--- src/rtl/saanvi_multimode_counter.sv ---
// Multimode prescaled counter: free-run, modulo, one-shot and ping-pong
// counting with up/down control, parallel load, terminal-count pulse and a
// sticky one-shot done flag. All state is updated on the rising clock edge
// with a synchronous active-high reset.
module saanvi_multimode_counter #(
   parameter int WIDTH      = 8,
   parameter int PRESCALE_W = 4
) (
   input  logic                  clk,
   input  logic                  rst,
   input  logic                  en,
   input  logic                  dir,
   input  logic [1:0]            mode,
   input  logic                  load,
   input  logic [WIDTH-1:0]      load_val,
   input  logic [WIDTH-1:0]      mod_val,
   input  logic [PRESCALE_W-1:0] prescale,
   output logic [WIDTH-1:0]      count,
   output logic                  tc,
   output logic                  done,
   output logic                  dir_q
);

   typedef enum logic [1:0] {
      MODE_FREE     = 2'b00,
      MODE_MODULO   = 2'b01,
      MODE_ONESHOT  = 2'b10,
      MODE_PINGPONG = 2'b11
   } mode_e;

   localparam logic [WIDTH-1:0]      CNT_ONE = {{(WIDTH-1){1'b0}}, 1'b1};
   localparam logic [PRESCALE_W-1:0] PRE_ONE = {{(PRESCALE_W-1){1'b0}}, 1'b1};

   mode_e                 mode_sel;
   mode_e                 mode_q,  mode_d;
   logic [WIDTH-1:0]      count_q, count_d;
   logic [PRESCALE_W-1:0] pre_q,   pre_d;
   logic                  tc_q,    tc_d;
   logic                  done_q,  done_d;
   logic                  dir_state_q, dir_d;

   logic                  tick;
   logic                  pp_dir;
   logic [WIDTH-1:0]      count_inc;
   logic [WIDTH-1:0]      count_dec;

   assign mode_sel  = mode_e'(mode);
   assign tick      = en && (pre_q == prescale);
   assign count_inc = count_q + CNT_ONE;
   assign count_dec = count_q - CNT_ONE;
   // Ping-pong always starts upward on the first cycle spent in mode 11.
   assign pp_dir    = (mode_q == MODE_PINGPONG) ? dir_state_q : 1'b0;

   // Next-state: priority load > tick; prescaler, mode-dependent stepping, flags.
   always_comb begin
      // NOTE: every variable gets a default before any branch, so no path
      // leaves one unassigned and no latch is inferred.
      count_d = count_q;
      pre_d   = pre_q;
      tc_d    = 1'b0;
      done_d  = done_q;
      mode_d  = mode_sel;
      dir_d   = (mode_sel == MODE_PINGPONG) ? pp_dir : dir;

      if (mode_sel != MODE_ONESHOT) begin
         done_d = 1'b0;
      end

      if (load) begin
         count_d = load_val;
         pre_d   = '0;
         done_d  = 1'b0;
         if (mode_sel == MODE_PINGPONG) begin
            dir_d = 1'b0;
         end
      end else begin
         if (tick) begin
            pre_d = '0;
         end else if (en) begin
            pre_d = pre_q + PRE_ONE;
         end

         if (tick) begin
            unique case (mode_sel)
               MODE_FREE: begin
                  count_d = dir ? count_dec : count_inc;
                  tc_d    = dir ? (count_q == '0) : (count_q == '1);
               end
               MODE_MODULO: begin
                  if (!dir) begin
                     if (count_q >= mod_val) begin
                        count_d = '0;
                        tc_d    = 1'b1;
                     end else begin
                        count_d = count_inc;
                     end
                  end else if ((count_q == '0) || (count_q > mod_val)) begin
                     count_d = mod_val;
                     tc_d    = 1'b1;
                  end else begin
                     count_d = count_dec;
                  end
               end
               MODE_ONESHOT: begin
                  if (!done_q) begin
                     if (!dir) begin
                        if (count_q >= mod_val) begin
                           done_d = 1'b1;
                           tc_d   = 1'b1;
                        end else begin
                           count_d = count_inc;
                           done_d  = (count_inc == mod_val);
                           tc_d    = (count_inc == mod_val);
                        end
                     end else if (count_q == '0) begin
                        done_d = 1'b1;
                        tc_d   = 1'b1;
                     end else begin
                        count_d = count_dec;
                        done_d  = (count_q == CNT_ONE);
                        tc_d    = (count_q == CNT_ONE);
                     end
                  end
               end
               MODE_PINGPONG: begin
                  if (mod_val == '0) begin
                     count_d = '0;
                     tc_d    = 1'b1;
                  end else if (!pp_dir) begin
                     if (count_q >= mod_val) begin
                        dir_d   = 1'b1;
                        count_d = count_dec;
                        tc_d    = (count_q == CNT_ONE);
                     end else begin
                        count_d = count_inc;
                        tc_d    = (count_inc == mod_val);
                     end
                  end else if (count_q == '0) begin
                     dir_d   = 1'b0;
                     count_d = CNT_ONE;
                     tc_d    = (mod_val == CNT_ONE);
                  end else begin
                     count_d = count_dec;
                     tc_d    = (count_q == CNT_ONE);
                  end
               end
               default: ;
            endcase
         end
      end
   end

   // State register with synchronous reset.
   always_ff @(posedge clk) begin
      // NOTE: sequential state uses non-blocking assignments so all registers
      // update together from values sampled before the edge.
      if (rst) begin
         count_q     <= '0;
         pre_q       <= '0;
         tc_q        <= 1'b0;
         done_q      <= 1'b0;
         dir_state_q <= 1'b0;
         mode_q      <= MODE_FREE;
      end else begin
         count_q     <= count_d;
         pre_q       <= pre_d;
         tc_q        <= tc_d;
         done_q      <= done_d;
         dir_state_q <= dir_d;
         mode_q      <= mode_d;
      end
   end

   assign count = count_q;
   assign tc    = tc_q;
   assign done  = done_q;
   assign dir_q = dir_state_q;

endmodule

--- config.mk ---
export PLATFORM = asap7
export DESIGN_NAME = saanvi_multimode_counter
export DESIGN_NICKNAME = d
export VERILOG_FILES = /design/src/rtl/saanvi_multimode_counter.sv
export SDC_FILE = /design/constraint.sdc
export NUM_CORES = 1
export LEC_CHECK = 0
export ABC_AREA = 0
export BUFFER_PORTS_ARGS = -buffer_cell BUFx2_ASAP7_75t_R
export CORE_MARGIN = 1
export CORE_UTILIZATION = 30
export CORNER = TC
export DETAILED_ROUTE_END_ITERATION = 10
export GPL_ROUTABILITY_DRIVEN = 0
export PLACE_DENSITY = 0.6
export RECOVER_POWER = 50
export SYNTH_ARGS = -nofsm -noshare
export SYNTH_HDL_FRONTEND = slang
export SYNTH_SLANG_ARGS = --single-unit
export TNS_END_PERCENT = 100
--- constraint.sdc ---
# times in ps, capacitances in fF
create_clock -name clk -period 750 [get_ports clk]
set_input_delay 75 -clock clk [delete_from_list [all_inputs] [get_ports clk]]
set_output_delay 75 -clock clk [all_outputs]
set_load 0.5 [all_outputs]
**Yosys cells after proc, flatten, opt, wreduce, memory -nomap -nowiden**

Index checks and enable logic that the tools add are counted.

- Bits in registers: 17
- Latch bits: 0
- Bits in writable memories: 0
- Bits in read-only memories: 0
- Input port bits: 27
- Output and inout port bits: 11
- Word-level logic and storage cells: 77
- Memories kept: 0

- Add/subtract/negate cells: 3
- Multipliers: 0
- Div/mod/pow operators: 0
- Order comparisons: 2
- Equality and inequality tests: 13
- Shift operators: 0
- Muxes and demuxes: 42
- Bitwise gates (word level): 1
- Reduce and logical (&&, ||, !) cells: 10

Operators with widths:

| cell | count |
|---|---|
| 2-to-1 mux 8 bit | 14 |
| one-hot mux 8 bit (4 select lines) | 1 |
| 2-to-1 mux 1 bit | 26 |
| equality test 8 x 1 -> 1 bit (second input constant) | 2 |
| zero test 8 bit | 2 |
| adder 8 x 1 -> 8 bit (second input constant) | 1 |
| equality test 8 bit | 1 |
| equality test 8 bit (second input constant) | 1 |
| >= comparator 8 bit | 1 |
| > comparator 8 bit | 1 |
| != test 4 bit (second input constant) | 2 |
| subtractor 8 x 1 -> 8 bit (second input constant) | 1 |
| equality test 2 bit (second input constant) | 3 |
| OR reduction 3 bit | 2 |
| adder 4 x 1 -> 4 bit (second input constant) | 1 |
| equality test 4 bit | 1 |
| one-hot mux 1 bit (4 select lines) | 1 |
| AND reduction 4 bit | 1 |
| != test 3 bit (second input constant) | 1 |
| equality test 2 x 1 -> 1 bit (second input constant) | 1 |
| zero test 2 bit | 1 |
| != test 2 bit (second input constant) | 1 |
| nonzero test 2 bit | 1 |
| OR reduction 2 bit | 1 |
| other kinds (3) | 3 |

**Logic depth before layout (Yosys ltp)**

Gate-level depths: netlist (run 1).

- Depth after elaboration: 9
- Gate-level depth with buffers: 10
- Depth with buffers taken out: 7

**Worst setup path after synthesis (run 1)**

OpenSTA, ideal clock, no wires.

- Kind: input to register
- Start point: input port mod_val[6]
- End point: register done_q, in the netlist done
- Setup time: 20.8 ps
- Arrival: 339.0 ps
- Data required time: 729.2 ps
- Setup slack: 390.2 ps
- Stages: 8
- Buffers on the path: 1
- Path through: XNOR2x2 > OR4x1 > AO21x2 > BUFx3 > AND2x4 > OA211x2 > OR4x1 > AOI21x1

- Word-level cells in the longest chain between the ends: 6
- Elaborated cells between the ends (all ways): 7

RTL lines:

| item | line | source |
|---|---|---|
| from (decl) | 16 | `input logic [WIDTH-1:0] mod_val,` |
| >= comparator 8 bit or equality test 8 bit (tied branches) | 107, 112 |  |
| 2-to-1 mux 1 bit (*) | 107 | `if (count_q >= mod_val) begin` |
| 2-to-1 mux 1 bit (*) | 106 | `if (!dir) begin` |
| 2-to-1 mux 1 bit (*) | 105 | `if (!done_q) begin` |
| 2-to-1 mux 1 bit (*) | 84 | `unique case (mode_sel)` |
| 2-to-1 mux 1 bit (*) | 83 | `if (tick) begin` |
| to (signal assigned) | 168 | `done_q <= done_d;` |
| to (decl) | 39 | `logic done_q, done_d;` |

Mark *: on every way between the ends. The rest lies on a longest branch, timed or not.
A chain may end at the register's enable or synchronous reset.

**Final worst setup path (run 1)**

- Start point: register count_q[6], in the netlist count[6]
- End point: register count_q[5], in the netlist count[5]

- Word-level cells in the longest chain between the ends: 7
- Elaborated cells between the ends (all ways): 17

RTL lines:

| item | line | source |
|---|---|---|
| from (decl) | 36 | `logic [WIDTH-1:0] count_q, count_d;` |
| from (signal assigned) | 165 | `count_q <= count_d;` |
| >= comparator 8 bit (tied with other cells) | 91, 107, 130 |  |
| 2-to-1 mux 8 bit (tied with other cells) | 130 | `if (count_q >= mod_val) begin` |
| 2-to-1 mux 8 bit (on tied branches) | 129, 97 |  |
| 2-to-1 mux 8 bit (on tied branches) | 126, 90 |  |
| one-hot mux 8 bit (4 select lines) | 84 |  |
| 2-to-1 mux 8 bit | 83 |  |
| 2-to-1 mux 8 bit | 69 | `if (load) begin` |

Several ways; a longest one is shown, not always the timed one. The select of a mux whose other input is x is not followed.

==> results of run 1 <==
-- through the flow --
stage                     setup WS (ps)  cell area [µm²]  hold WS [ps]
final                               337             41.2          45.3
after detailed placement            336             40.7          72.2
after global routing                328             41.2          47.0
after CTS                           339             41.2          46.2
after global placement              341             40.7          71.0
after floorplan                     390             37.5          69.1
-- sequential cells by signal (all words and copies together), names as in the netlist --
signal / cells
count: 8
pre_q: 4
mode_q: 2
dir_q: 1
done: 1
tc: 1
-- kinds of logic after synthesis --
family / Yosys count / synth area share, %
simple gates: 115 / 29.8
compound gates: 103 / 34.2
buf+inv: 46 / 7.77
xor+xnor: 34 / 14.6
flops: 17 / 13.2
fa+ha+maj: 1 / 0.350
-- cell type report --
type | count | area, µm²
fillers | 614 | 81.9
multi-input cells | 253 | 29.6
flip-flops and latches | 17 | 4.96
repair buffers | 37 | 2.70
well taps | 82 | 2.39
inverters | 24 | 1.05
clock buffers | 4 | 0.510
-- worst register-to-register path: cells and delay by family (launching register included) --
family	cells	stage delay (ps)
compound gates	4	148
xor+xnor	1	57
flops	1	98
simple gates	2	109
-- power groups by stage --
stage	registers (mW)	clock network [mW]	logic [mW]
2_1_floorplan	0.0306	0	0.0562
3_3_place_gp	0.0344	0	0.0605
3_5_place_dp	0.0344	0	0.0607
4_1_cts	0.0334	0.0225	0.0608
5_1_grt	0.0337	0.0235	0.0636
6_report	0.0334	0.0225	0.0611
-- layer usage --
metal / track usage [%] / vias up
M1: - / 1210
M2: 16.5 / 1765
M3: 12.7 / 223
M4: 1.92 / 36
M5: 2.11 / 0
M6: 0 / 0
M7: 0 / -
-- how the worst min path moves through the flow --
stage                                startpoint               endpoint  slack, ps
final                               load_val[4]  count[4]$_SDFFE_PP0P_         45
after CTS                           load_val[4]  count[4]$_SDFFE_PP0P_         46
after global routing                load_val[4]  count[4]$_SDFFE_PP0P_         47
after detailed placement  pre_q[3]$_SDFFE_PP0P_  pre_q[3]$_SDFFE_PP0P_         72
after floorplan           pre_q[3]$_SDFFE_PP0P_  pre_q[3]$_SDFFE_PP0P_         69
after global placement    pre_q[3]$_SDFFE_PP0P_  pre_q[3]$_SDFFE_PP0P_         71
-- cells in the final DEF (no fill, tap or decap), types with 11 or more instances in the layout --
master,instances
AND2x2,26
AND3x1,15
AND4x1,11
AO21x1,18
BUFx2,37
DFFHQNx1,17
INVx1,24
OA211x2,16
OA21x2,22
OR3x1,16
XNOR2x2,22
==> reports/results.tsv, run 1 <==
metric	value	unit
period utilisation layout	55.1	%
Clock Skew	2.89	ps
WP buf/inv	0	
DR top layer	M5	
worst endpoint required time	801	ps
WL M2	400	µm
syn_nets	343	
crit path cell chain	XNOR2x2 > OR4x1 > AND2x2 > AO21x1 > AO33x2 > OA21x2 > OA21x2	
nets	363	
# DRC	0	
DR WL M4	105	µm
fin cells	417	
CP max FO	13	
Rows	41	
kind of critical path	register to register	
Synth Area per Inst	0.119	µm²
Via density	7.76	
net load switching power	0.0428	mW
area leader, netlist	DFFHQNx1	
LEAKAGE	33.2	nW
Pwr Density	2840	nW/µm²
Final setup viols	0	
DRT Pass-1 Iters	4	
critical path depth	7	
FF+latch count, synth	17	
startpoint types	register	
CTS tree	done	
DR WL/cell	2.38	µm
gr ovfl total	0	
first-pass GRT wire length	1540	µm
R2R setup slack	337	ps
MaxCap Viol Count	0	
Final Max Tran Viols	0	
Area growth syn-to-layout	9.95	%
Clk pin slew, worst setup/hold paths	21	ps
root buffer cell	BUFx4	
Post-synth top cells	26 x AND2x2, 24 x INVx1, 22 x OA21x2, 22 x XNOR2x2, 18 x AO21x1	
top-area cell type share of the netlist area	13.2	%
relative max-transition margin	51.5	%
register area share after synthesis	13.2	%
vias in the first global route	2870	
VDD IR max	1.25	mV
M3 Wirelength	451	µm
status	finished clean	
DP Wirelength	753	µm
ys flop type	DFFHQNx1	
Port Buffers	37	
core box area	123	µm²
H-Tree Depth	1	
P_int	0.0741	mW
Die Width	13.2	µm
I/O Pins	38	
clock sink count	17	
setup_tns	0	ps
WP data arrival	464	ps
RSZ-0062 raised after global routing	no	
post-CTS setup buffer count	0	
reg-to-reg startpoint	count[6]$_SDFFE_PP0P_	
Area contributors post-synth	DFFHQNx1 13%, XNOR2x2 9.4%, AND2x2 6.1%, OA21x2 6.0%, OA211x2 5.0%	
Clk Latency, worst-skew pair	53	ps
Worst-Margin Slew	155	ps
Synth async-reset ratio	0	%
drt initial violations	90	
Worst setup EP type	register	
Die Y	13.2	µm
sequential share of power	28.6	%
ANT nets after route	0	
final WL	992	µm
Hold Vio Cnt, Final	0	
CP top delay family	compound AO/OA/AOI/OAI gates	
worst reg2reg path depth	7	
achievable clock frequency	2420	MHz
full die area	174	µm²
Global Route Usage Sum	6.80	%
Max stage delay on crit path	98	ps
Clock Power Share	19.2	%
post-route core utilization	33.5	%
largest net degree at the start of global routing	26	
crit path to	count[5]$_SDFFE_PP0P_	
CP most frequent cell	OA21x2	
YS warnings	1	
CTS max path bufs	2	
combinational share of power	52.2	%
CP startpoint	count[6]$_SDFFE_PP0P_	
worst min path class	input pin to register	
synthesized cell area	37.5	µm²
Initial Utilization	30.5	%
Critical Path Slowest Stage Cell	DFFHQNx1	
Resize count post-CTS	0	
placed insts	413	
switch share	36.6	%
CTS Hold Bufs	0	
most frequent cell after synthesis	AND2x2	
Final min period	413	ps
post-synth cell types	40	
CTS Buf Count	3	
Mapped Cells	316	
Total Power	0.117	mW
vias	3234	
share of cells above drive strength 1	47.2	%
hold depth	3	
Inserted Diodes	0	
worst r2r dst	count[5]$_SDFFE_PP0P_	
(Power assumes the default switching activity.)
==> inputs of run 2 (changes only) <==
--- a/config.mk
+++ b/config.mk
@@ -5,7 +5,7 @@
 export SDC_FILE = /design/constraint.sdc
 export NUM_CORES = 1
 export LEC_CHECK = 0
-export ABC_AREA = 0
+export ABC_AREA = 1
 export BUFFER_PORTS_ARGS = -buffer_cell BUFx2_ASAP7_75t_R
 export CORE_MARGIN = 1
 export CORE_UTILIZATION = 30
==> constraint.sdc (replaced) <==
# times in ps, capacitances in fF
create_clock -name clk -period 400 [get_ports clk]
set_input_delay 40 -clock clk [delete_from_list [all_inputs] [get_ports clk]]
set_output_delay 40 -clock clk [all_outputs]
set_load 0.5 [all_outputs]
==> run 2 against run 1 <==
Global-route usage fell by 0.64 points. Sequential share of layout area fell by 0.98 points. Power rose by 86%. Via count fell by 5.9%. Worst hold slack got worse by 27 ps. Critical endpoint is now count[7]$_SDFFE_PP0P_.
==> reports/results.tsv, run 2 <==
metric	value	unit
Final Max Tran Viols	0	
Hold Vio Cnt, Final	0	
Worst setup EP type	register	
net load switching power	0.0959	mW
Synth Area per Inst	0.109	µm²
Max stage delay on crit path	75	ps
WP data arrival	403	ps
ys flop type	DFFHQNx1	
clock sink count	17	
period utilisation layout	90.4	%
full die area	185	µm²
synthesized cell area	40.3	µm²
worst hold path endpoint	mode_q[1]$_SDFF_PP0_	
most common cell after layout, fill and taps aside	NAND2x1	
setup_tns	0	ps
nets	432	
Clk Latency, worst-skew pair	53	ps
MaxCap Viol Count	0	
hold depth	3	
Die Width	13.6	µm
H-Tree Depth	1	
kind of critical path	register to register	
DRT Pass-1 Iters	3	
CP most frequent cell	AOI21x1	
hold wc startpoint	mode[1]	
Via density	6.23	
Area growth syn-to-layout	11.5	%
area leader, netlist	AOI21x1	
DR WL/cell	1.85	µm
Largest register FFs	8	
Clk pin slew, worst setup/hold paths	23	ps
worst endpoint required time	441	ps
slack of the critical path	38.2	ps
Final min period	362	ps
commonest cells after routing, fill and taps aside	52 x NAND2x1, 47 x INVx1, 44 x AOI21x1, 42 x NOR2x1, 41 x BUFx2	
CP max FO	8	
RSZ-0062 raised after global routing	no	
FF+latch count, synth	17	
crit path cell chain	INVx1 > NAND2x1 > AOI21x1 > AOI21x1 > OAI21x1 > NOR2x1 > NAND2x1 > AOI21x1 > NAND2x1 > OAI21x1 > AOI21x1	
worst min path class	input pin to register	
top-area cell type share of the netlist area	12.7	%
worst reg2reg path depth	11	
CTS Hold Bufs	0	
achievable clock frequency	2760	MHz
Rows	42	
worst r2r dst	count[7]$_SDFFE_PP0P_	
root buffer cell	BUFx4	
Critical Path Slowest Stage Cell	DFFHQNx1	
P_int	0.122	mW
Resize count post-CTS	0	
Initial Utilization	30.7	%
most frequent cell after synthesis	NAND2x1	
core box area	131	µm²
Inserted Diodes	0	
final WL	902	µm
combinational share of power	58.3	%
VDD IR max	1.16	mV
reg-to-reg startpoint	count[3]$_SDFFE_PP0P_	
startpoint types	register	
CTS Buf Count	3	
Mapped Cells	369	
YS warnings	1	
DP Wirelength	777	µm
CTS max path bufs	2	
LEAKAGE	34.6	nW
CP top delay family	compound AO/OA/AOI/OAI gates	
switch share	44.0	%
Global Route Usage Sum	6.16	%
pre-CTS WS	48.5	ps
Pwr Density	4860	nW/µm²
Final setup viols	0	
Clock Skew	3.73	ps
gr ovfl total	0	
ANT nets after route	0	
# DRC	0	
share of cells above drive strength 1	29.5	%
status	finished clean	
register area share after synthesis	12.3	%
Clock Power Share	15.4	%
Port Buffers	37	
CTS tree	done	
R2R setup slack	38	ps
vias in the first global route	2936	
first-pass GRT wire length	1440	µm
largest net degree at the start of global routing	14	
Area contributors post-synth	AOI21x1 13%, DFFHQNx1 12%, NAND2x1 11%, NOR2x1 9.1%, OAI21x1 9.0%	
post-synth cell types	30	
relative max-transition margin	69.4	%
Worst-Margin Slew	97.8	ps
WP buf/inv	1	
FILL cells	694	
I/O Pins	38	
post-CTS setup buffer count	0	
Synth async-reset ratio	0	%
Die Y	13.6	µm
sequential share of power	26.3	%
vias	3042	
syn_nets	396	
Post-synth top cells	52 x NAND2x1, 46 x INVx1, 44 x AOI21x1, 42 x NOR2x1, 31 x OAI21x1	
drt initial violations	32	
run 2: cell count changes in the layout (fill, tap and decap cells not counted), sizes merged, moves of 12 or more:
cell   delta
NOR2     +35
AOI21    +39
XNOR2    -13
OA211    -14
BUF      +13
OA21     -15
XOR2     +12
NAND2    +49
INV      +23
OAI21    +24
run 2: layout make-up:
cell class	instances	area, µm²	share of cell area [%]
flip-flops and latches	17	4.96	11.0
clock buffers	4	0.379	0.844
multi-input cells	286	31.3	69.6
repair buffers	50	3.79	8.44
well taps	84	2.45	5.45
inverters	47	2.06	4.58
run 2: per-layer routing:
layer	part of all wire (%)	routed length, µm	track usage, %	vias to the layer above
M1	-	-	-	1245
M2	39	354	13.6	1647
M3	50	450	13.0	120
M4	6.7	60	1.16	30
M5	4.1	37	1.86	0
M6	0	0	0	0
M7	0	0	0	-
run 2: worst min-delay path: cells and delay by family:
kind | cells | cell delay (ps)
simple gates | 1 | 11
buf+inv | 2 | 32
run 2: how the worst max path moves through the flow:
stage	from	endpoint	slack (ps)	cells past startpoint
5_1_grt	count[3]$_SDFFE_PP0P_	count[7]$_SDFFE_PP0P_	23	11
3_3_place_gp	count[1]$_SDFFE_PP0P_	count[7]$_SDFFE_PP0P_	53	11
2_1_floorplan	count[7]$_SDFFE_PP0P_	count[4]$_SDFFE_PP0P_	56	12
4_1_cts	count[1]$_SDFFE_PP0P_	count[7]$_SDFFE_PP0P_	48	11
3_5_place_dp	count[1]$_SDFFE_PP0P_	count[7]$_SDFFE_PP0P_	48	11
6_report	count[3]$_SDFFE_PP0P_	count[7]$_SDFFE_PP0P_	38	11
run 2: logic make-up (layout without fill, tap and decap cells):
logic type,count (synthesis),after routing,share of synthesized area (%)
XOR/XNOR,33,33,13.3
AO/OA/AOI/OAI,100,100,28.0
buffers and inverters,66,101,10.1
AND/OR/NAND/NOR,153,153,36.3
flip-flops,17,17,12.3
run 2: through the flow:
stage | utilization [%] | cells | instance area [µm²] | hold WS, ps | power (mW)
2_1_floorplan | - | 369 | 40.3 | 49.2 | 0.169
3_3_place_gp | 34.0 | 484 | 44.6 | 75.3 | 0.187
3_5_place_dp | 34.0 | 484 | 44.6 | 75.4 | 0.187
4_1_cts | 34.3 | 488 | 45.0 | 18.3 | 0.219
5_1_grt | 34.3 | 488 | 44.9 | 20.4 | 0.226
6_report | 34.3 | 488 | 44.9 | 18.7 | 0.218
run 2: power groups by stage:
stage / sequential, mW / clock, mW / combinational, mW
final: 0.0574 / 0.0336 / 0.127
after global routing: 0.0576 / 0.0352 / 0.133
after CTS: 0.0575 / 0.0336 / 0.128
after detailed placement: 0.0595 / 0 / 0.127
after global placement: 0.0594 / 0 / 0.127
after floorplan: 0.0562 / 0 / 0.112
==> inputs of run 3 (changes only) <==
--- a/config.mk
+++ b/config.mk
@@ -7,14 +7,16 @@
 export LEC_CHECK = 0
 export ABC_AREA = 1
 export BUFFER_PORTS_ARGS = -buffer_cell BUFx2_ASAP7_75t_R
+export CELL_PAD_IN_SITES_DETAIL_PLACEMENT = 0
+export CELL_PAD_IN_SITES_GLOBAL_PLACEMENT = 1
 export CORE_MARGIN = 1
 export CORE_UTILIZATION = 30
 export CORNER = TC
 export DETAILED_ROUTE_END_ITERATION = 10
 export GPL_ROUTABILITY_DRIVEN = 0
-export PLACE_DENSITY = 0.6
+export PLACE_DENSITY = 0.7
 export RECOVER_POWER = 50
 export SYNTH_ARGS = -nofsm -noshare
 export SYNTH_HDL_FRONTEND = slang
 export SYNTH_SLANG_ARGS = --single-unit
-export TNS_END_PERCENT = 100
+export TNS_END_PERCENT = 1
==> run 3 against run 2 <==
Critical path depth unchanged. Clock power is essentially flat. Largest power group unchanged. Count of clock-buffer cells in the layout did not move. Die area stayed put.
==> reports/results.tsv, run 3 (same netlist as run 2, synthesis figures left out) <==
metric	value	unit
achievable clock frequency	2770	MHz
largest net degree at the start of global routing	19	
VDD IR max	1.39	mV
post-CTS setup buffer count	0	
MaxCap Viol Count	0	
Final Max Tran Viols	0	
kind of critical path	register to register	
FILL cells	692	
Worst setup EP type	register	
crit path cell chain	INVx1 > NAND2x1 > AOI21x1 > AOI21x1 > OAI21x1 > NOR2x1 > NAND2x1 > AOI21x1 > NAND2x1 > OAI21x1 > AOI21x1	
CTS max path bufs	2	
CTS Hold Bufs	0	
root buffer cell	BUFx4	
Rows	42	
clock sink count	17	
I/O Pins	38	
period utilisation layout	90.4	%
vias in the first global route	2969	
Inserted Diodes	0	
relative max-transition margin	70.3	%
WP data arrival	400	ps
Final setup viols	0	
worst endpoint required time	439	ps
Pwr Density	4870	nW/µm²
DRT Pass-1 Iters	3	
Die Width	13.6	µm
core box area	131	µm²
CP top delay family	compound AO/OA/AOI/OAI gates	
H-Tree Depth	1	
Worst-Margin Slew	95.0	ps
share of cells above drive strength 1	29.3	%
DR WL M4	50	µm
# DRC	0	
Initial Utilization	30.7	%
final WL	926	µm
Clock Skew	2.65	ps
Largest register FFs	8	
Via density	6.24	
setup_tns	0	ps
DP Wirelength	799	µm
nets	431	
full die area	185	µm²
Port Buffers	37	
first-pass GRT wire length	1450	µm
Clk pin slew, worst setup/hold paths	22	ps
gr ovfl total	0	
Clk Latency, worst-skew pair	52	ps
drt initial violations	36	
RSZ-0062 raised after global routing	no	
most common cell after layout, fill and taps aside	NAND2x1	
Final min period	361	ps
M3 Wirelength	472	µm
Area growth syn-to-layout	11.3	%
commonest cells after routing, fill and taps aside	52 x NAND2x1, 47 x INVx1, 44 x AOI21x1, 42 x NOR2x1, 39 x BUFx2	
WL M2	376	µm
status	finished clean	
CTS tree	done	
Global Route Usage Sum	6.23	%
CP most frequent cell	AOI21x1	
ANT nets after route	0	
Hold Vio Cnt, Final	0	
WP buf/inv	1	
CP max FO	8	
CTS Buf Count	3	
worst min path class	input pin to register	
Die Y	13.6	µm
Critical Path Slowest Stage Cell	DFFHQNx1	
Max stage delay on crit path	74	ps
startpoint types	register	
DR WL/cell	1.90	µm
vias	3038	
LEAKAGE	34.6	nW
Resize count post-CTS	0	
Total Power	0.219	mW
-- run 3: cell count changes in the layout (fill, tap and decap cells not counted), sizes merged --
cell,change
BUF,-1
-- run 3: path summary, 6_finish.rpt --
path / start / end / slack [ps] / depth (start not counted)
setup / recovery: count[3]$_SDFFE_PP0P_ / count[7]$_SDFFE_PP0P_ / 39 / 11
hold / removal: mode[1] / mode_q[1]$_SDFF_PP0_ / 19 / 3
setup reg to reg: count[3]$_SDFFE_PP0P_ / count[7]$_SDFFE_PP0P_ / 39 / 11
hold reg to reg: pre_q[0]$_SDFFE_PP0P_ / pre_q[0]$_SDFFE_PP0P_ / 78 / 2
-- run 3: worst reg2reg max path, stage delays in order, from the launching register on --
cell	delay (ps)
DFFHQNx1	74
INVx1	44
NAND2x1	17
AOI21x1	15
AOI21x1	13
OAI21x1	48
NOR2x1	51
NAND2x1	28
AOI21x1	15
NAND2x1	16
OAI21x1	12
AOI21x1	13
-- run 3: through the flow --
stage	worst slack, ps	instances	cell area, µm²	util, %	hold WS (ps)
2_1_floorplan	55.8	369	40.3	-	49.2
3_3_place_gp	51.8	483	44.5	34.0	76.1
3_5_place_dp	47.0	483	44.5	34.0	76.6
4_1_cts	46.6	487	44.9	34.2	19.2
5_1_grt	22.6	487	44.8	34.2	21.4
6_report	38.6	487	44.8	34.2	18.9
-- run 3: layout make-up --
cell class | count | area, µm² | area share, %
clock buffer | 4 | 0.379 | 0.845
inverter | 47 | 2.06 | 4.58
multi-input combinational | 286 | 31.3 | 69.7
sequential | 17 | 4.96 | 11.1
tap | 84 | 2.45 | 5.46
timing repair buffer | 49 | 3.73 | 8.32
-- run 3: power by group --
group,internal (mW),switching (mW)
combinational,0.0530,0.0746
sequential,0.0530,0.00444
clock,0.0161,0.0173
-- run 3: routing by layer --
layer,part of all wire (%),vias up,track usage (%)
M7,0,-,0
M6,0,0,0
M5,2.8,0,1.26
M4,5.4,24,1.16
M3,51,129,13.8
M2,41,1644,13.6
M1,-,1241,-
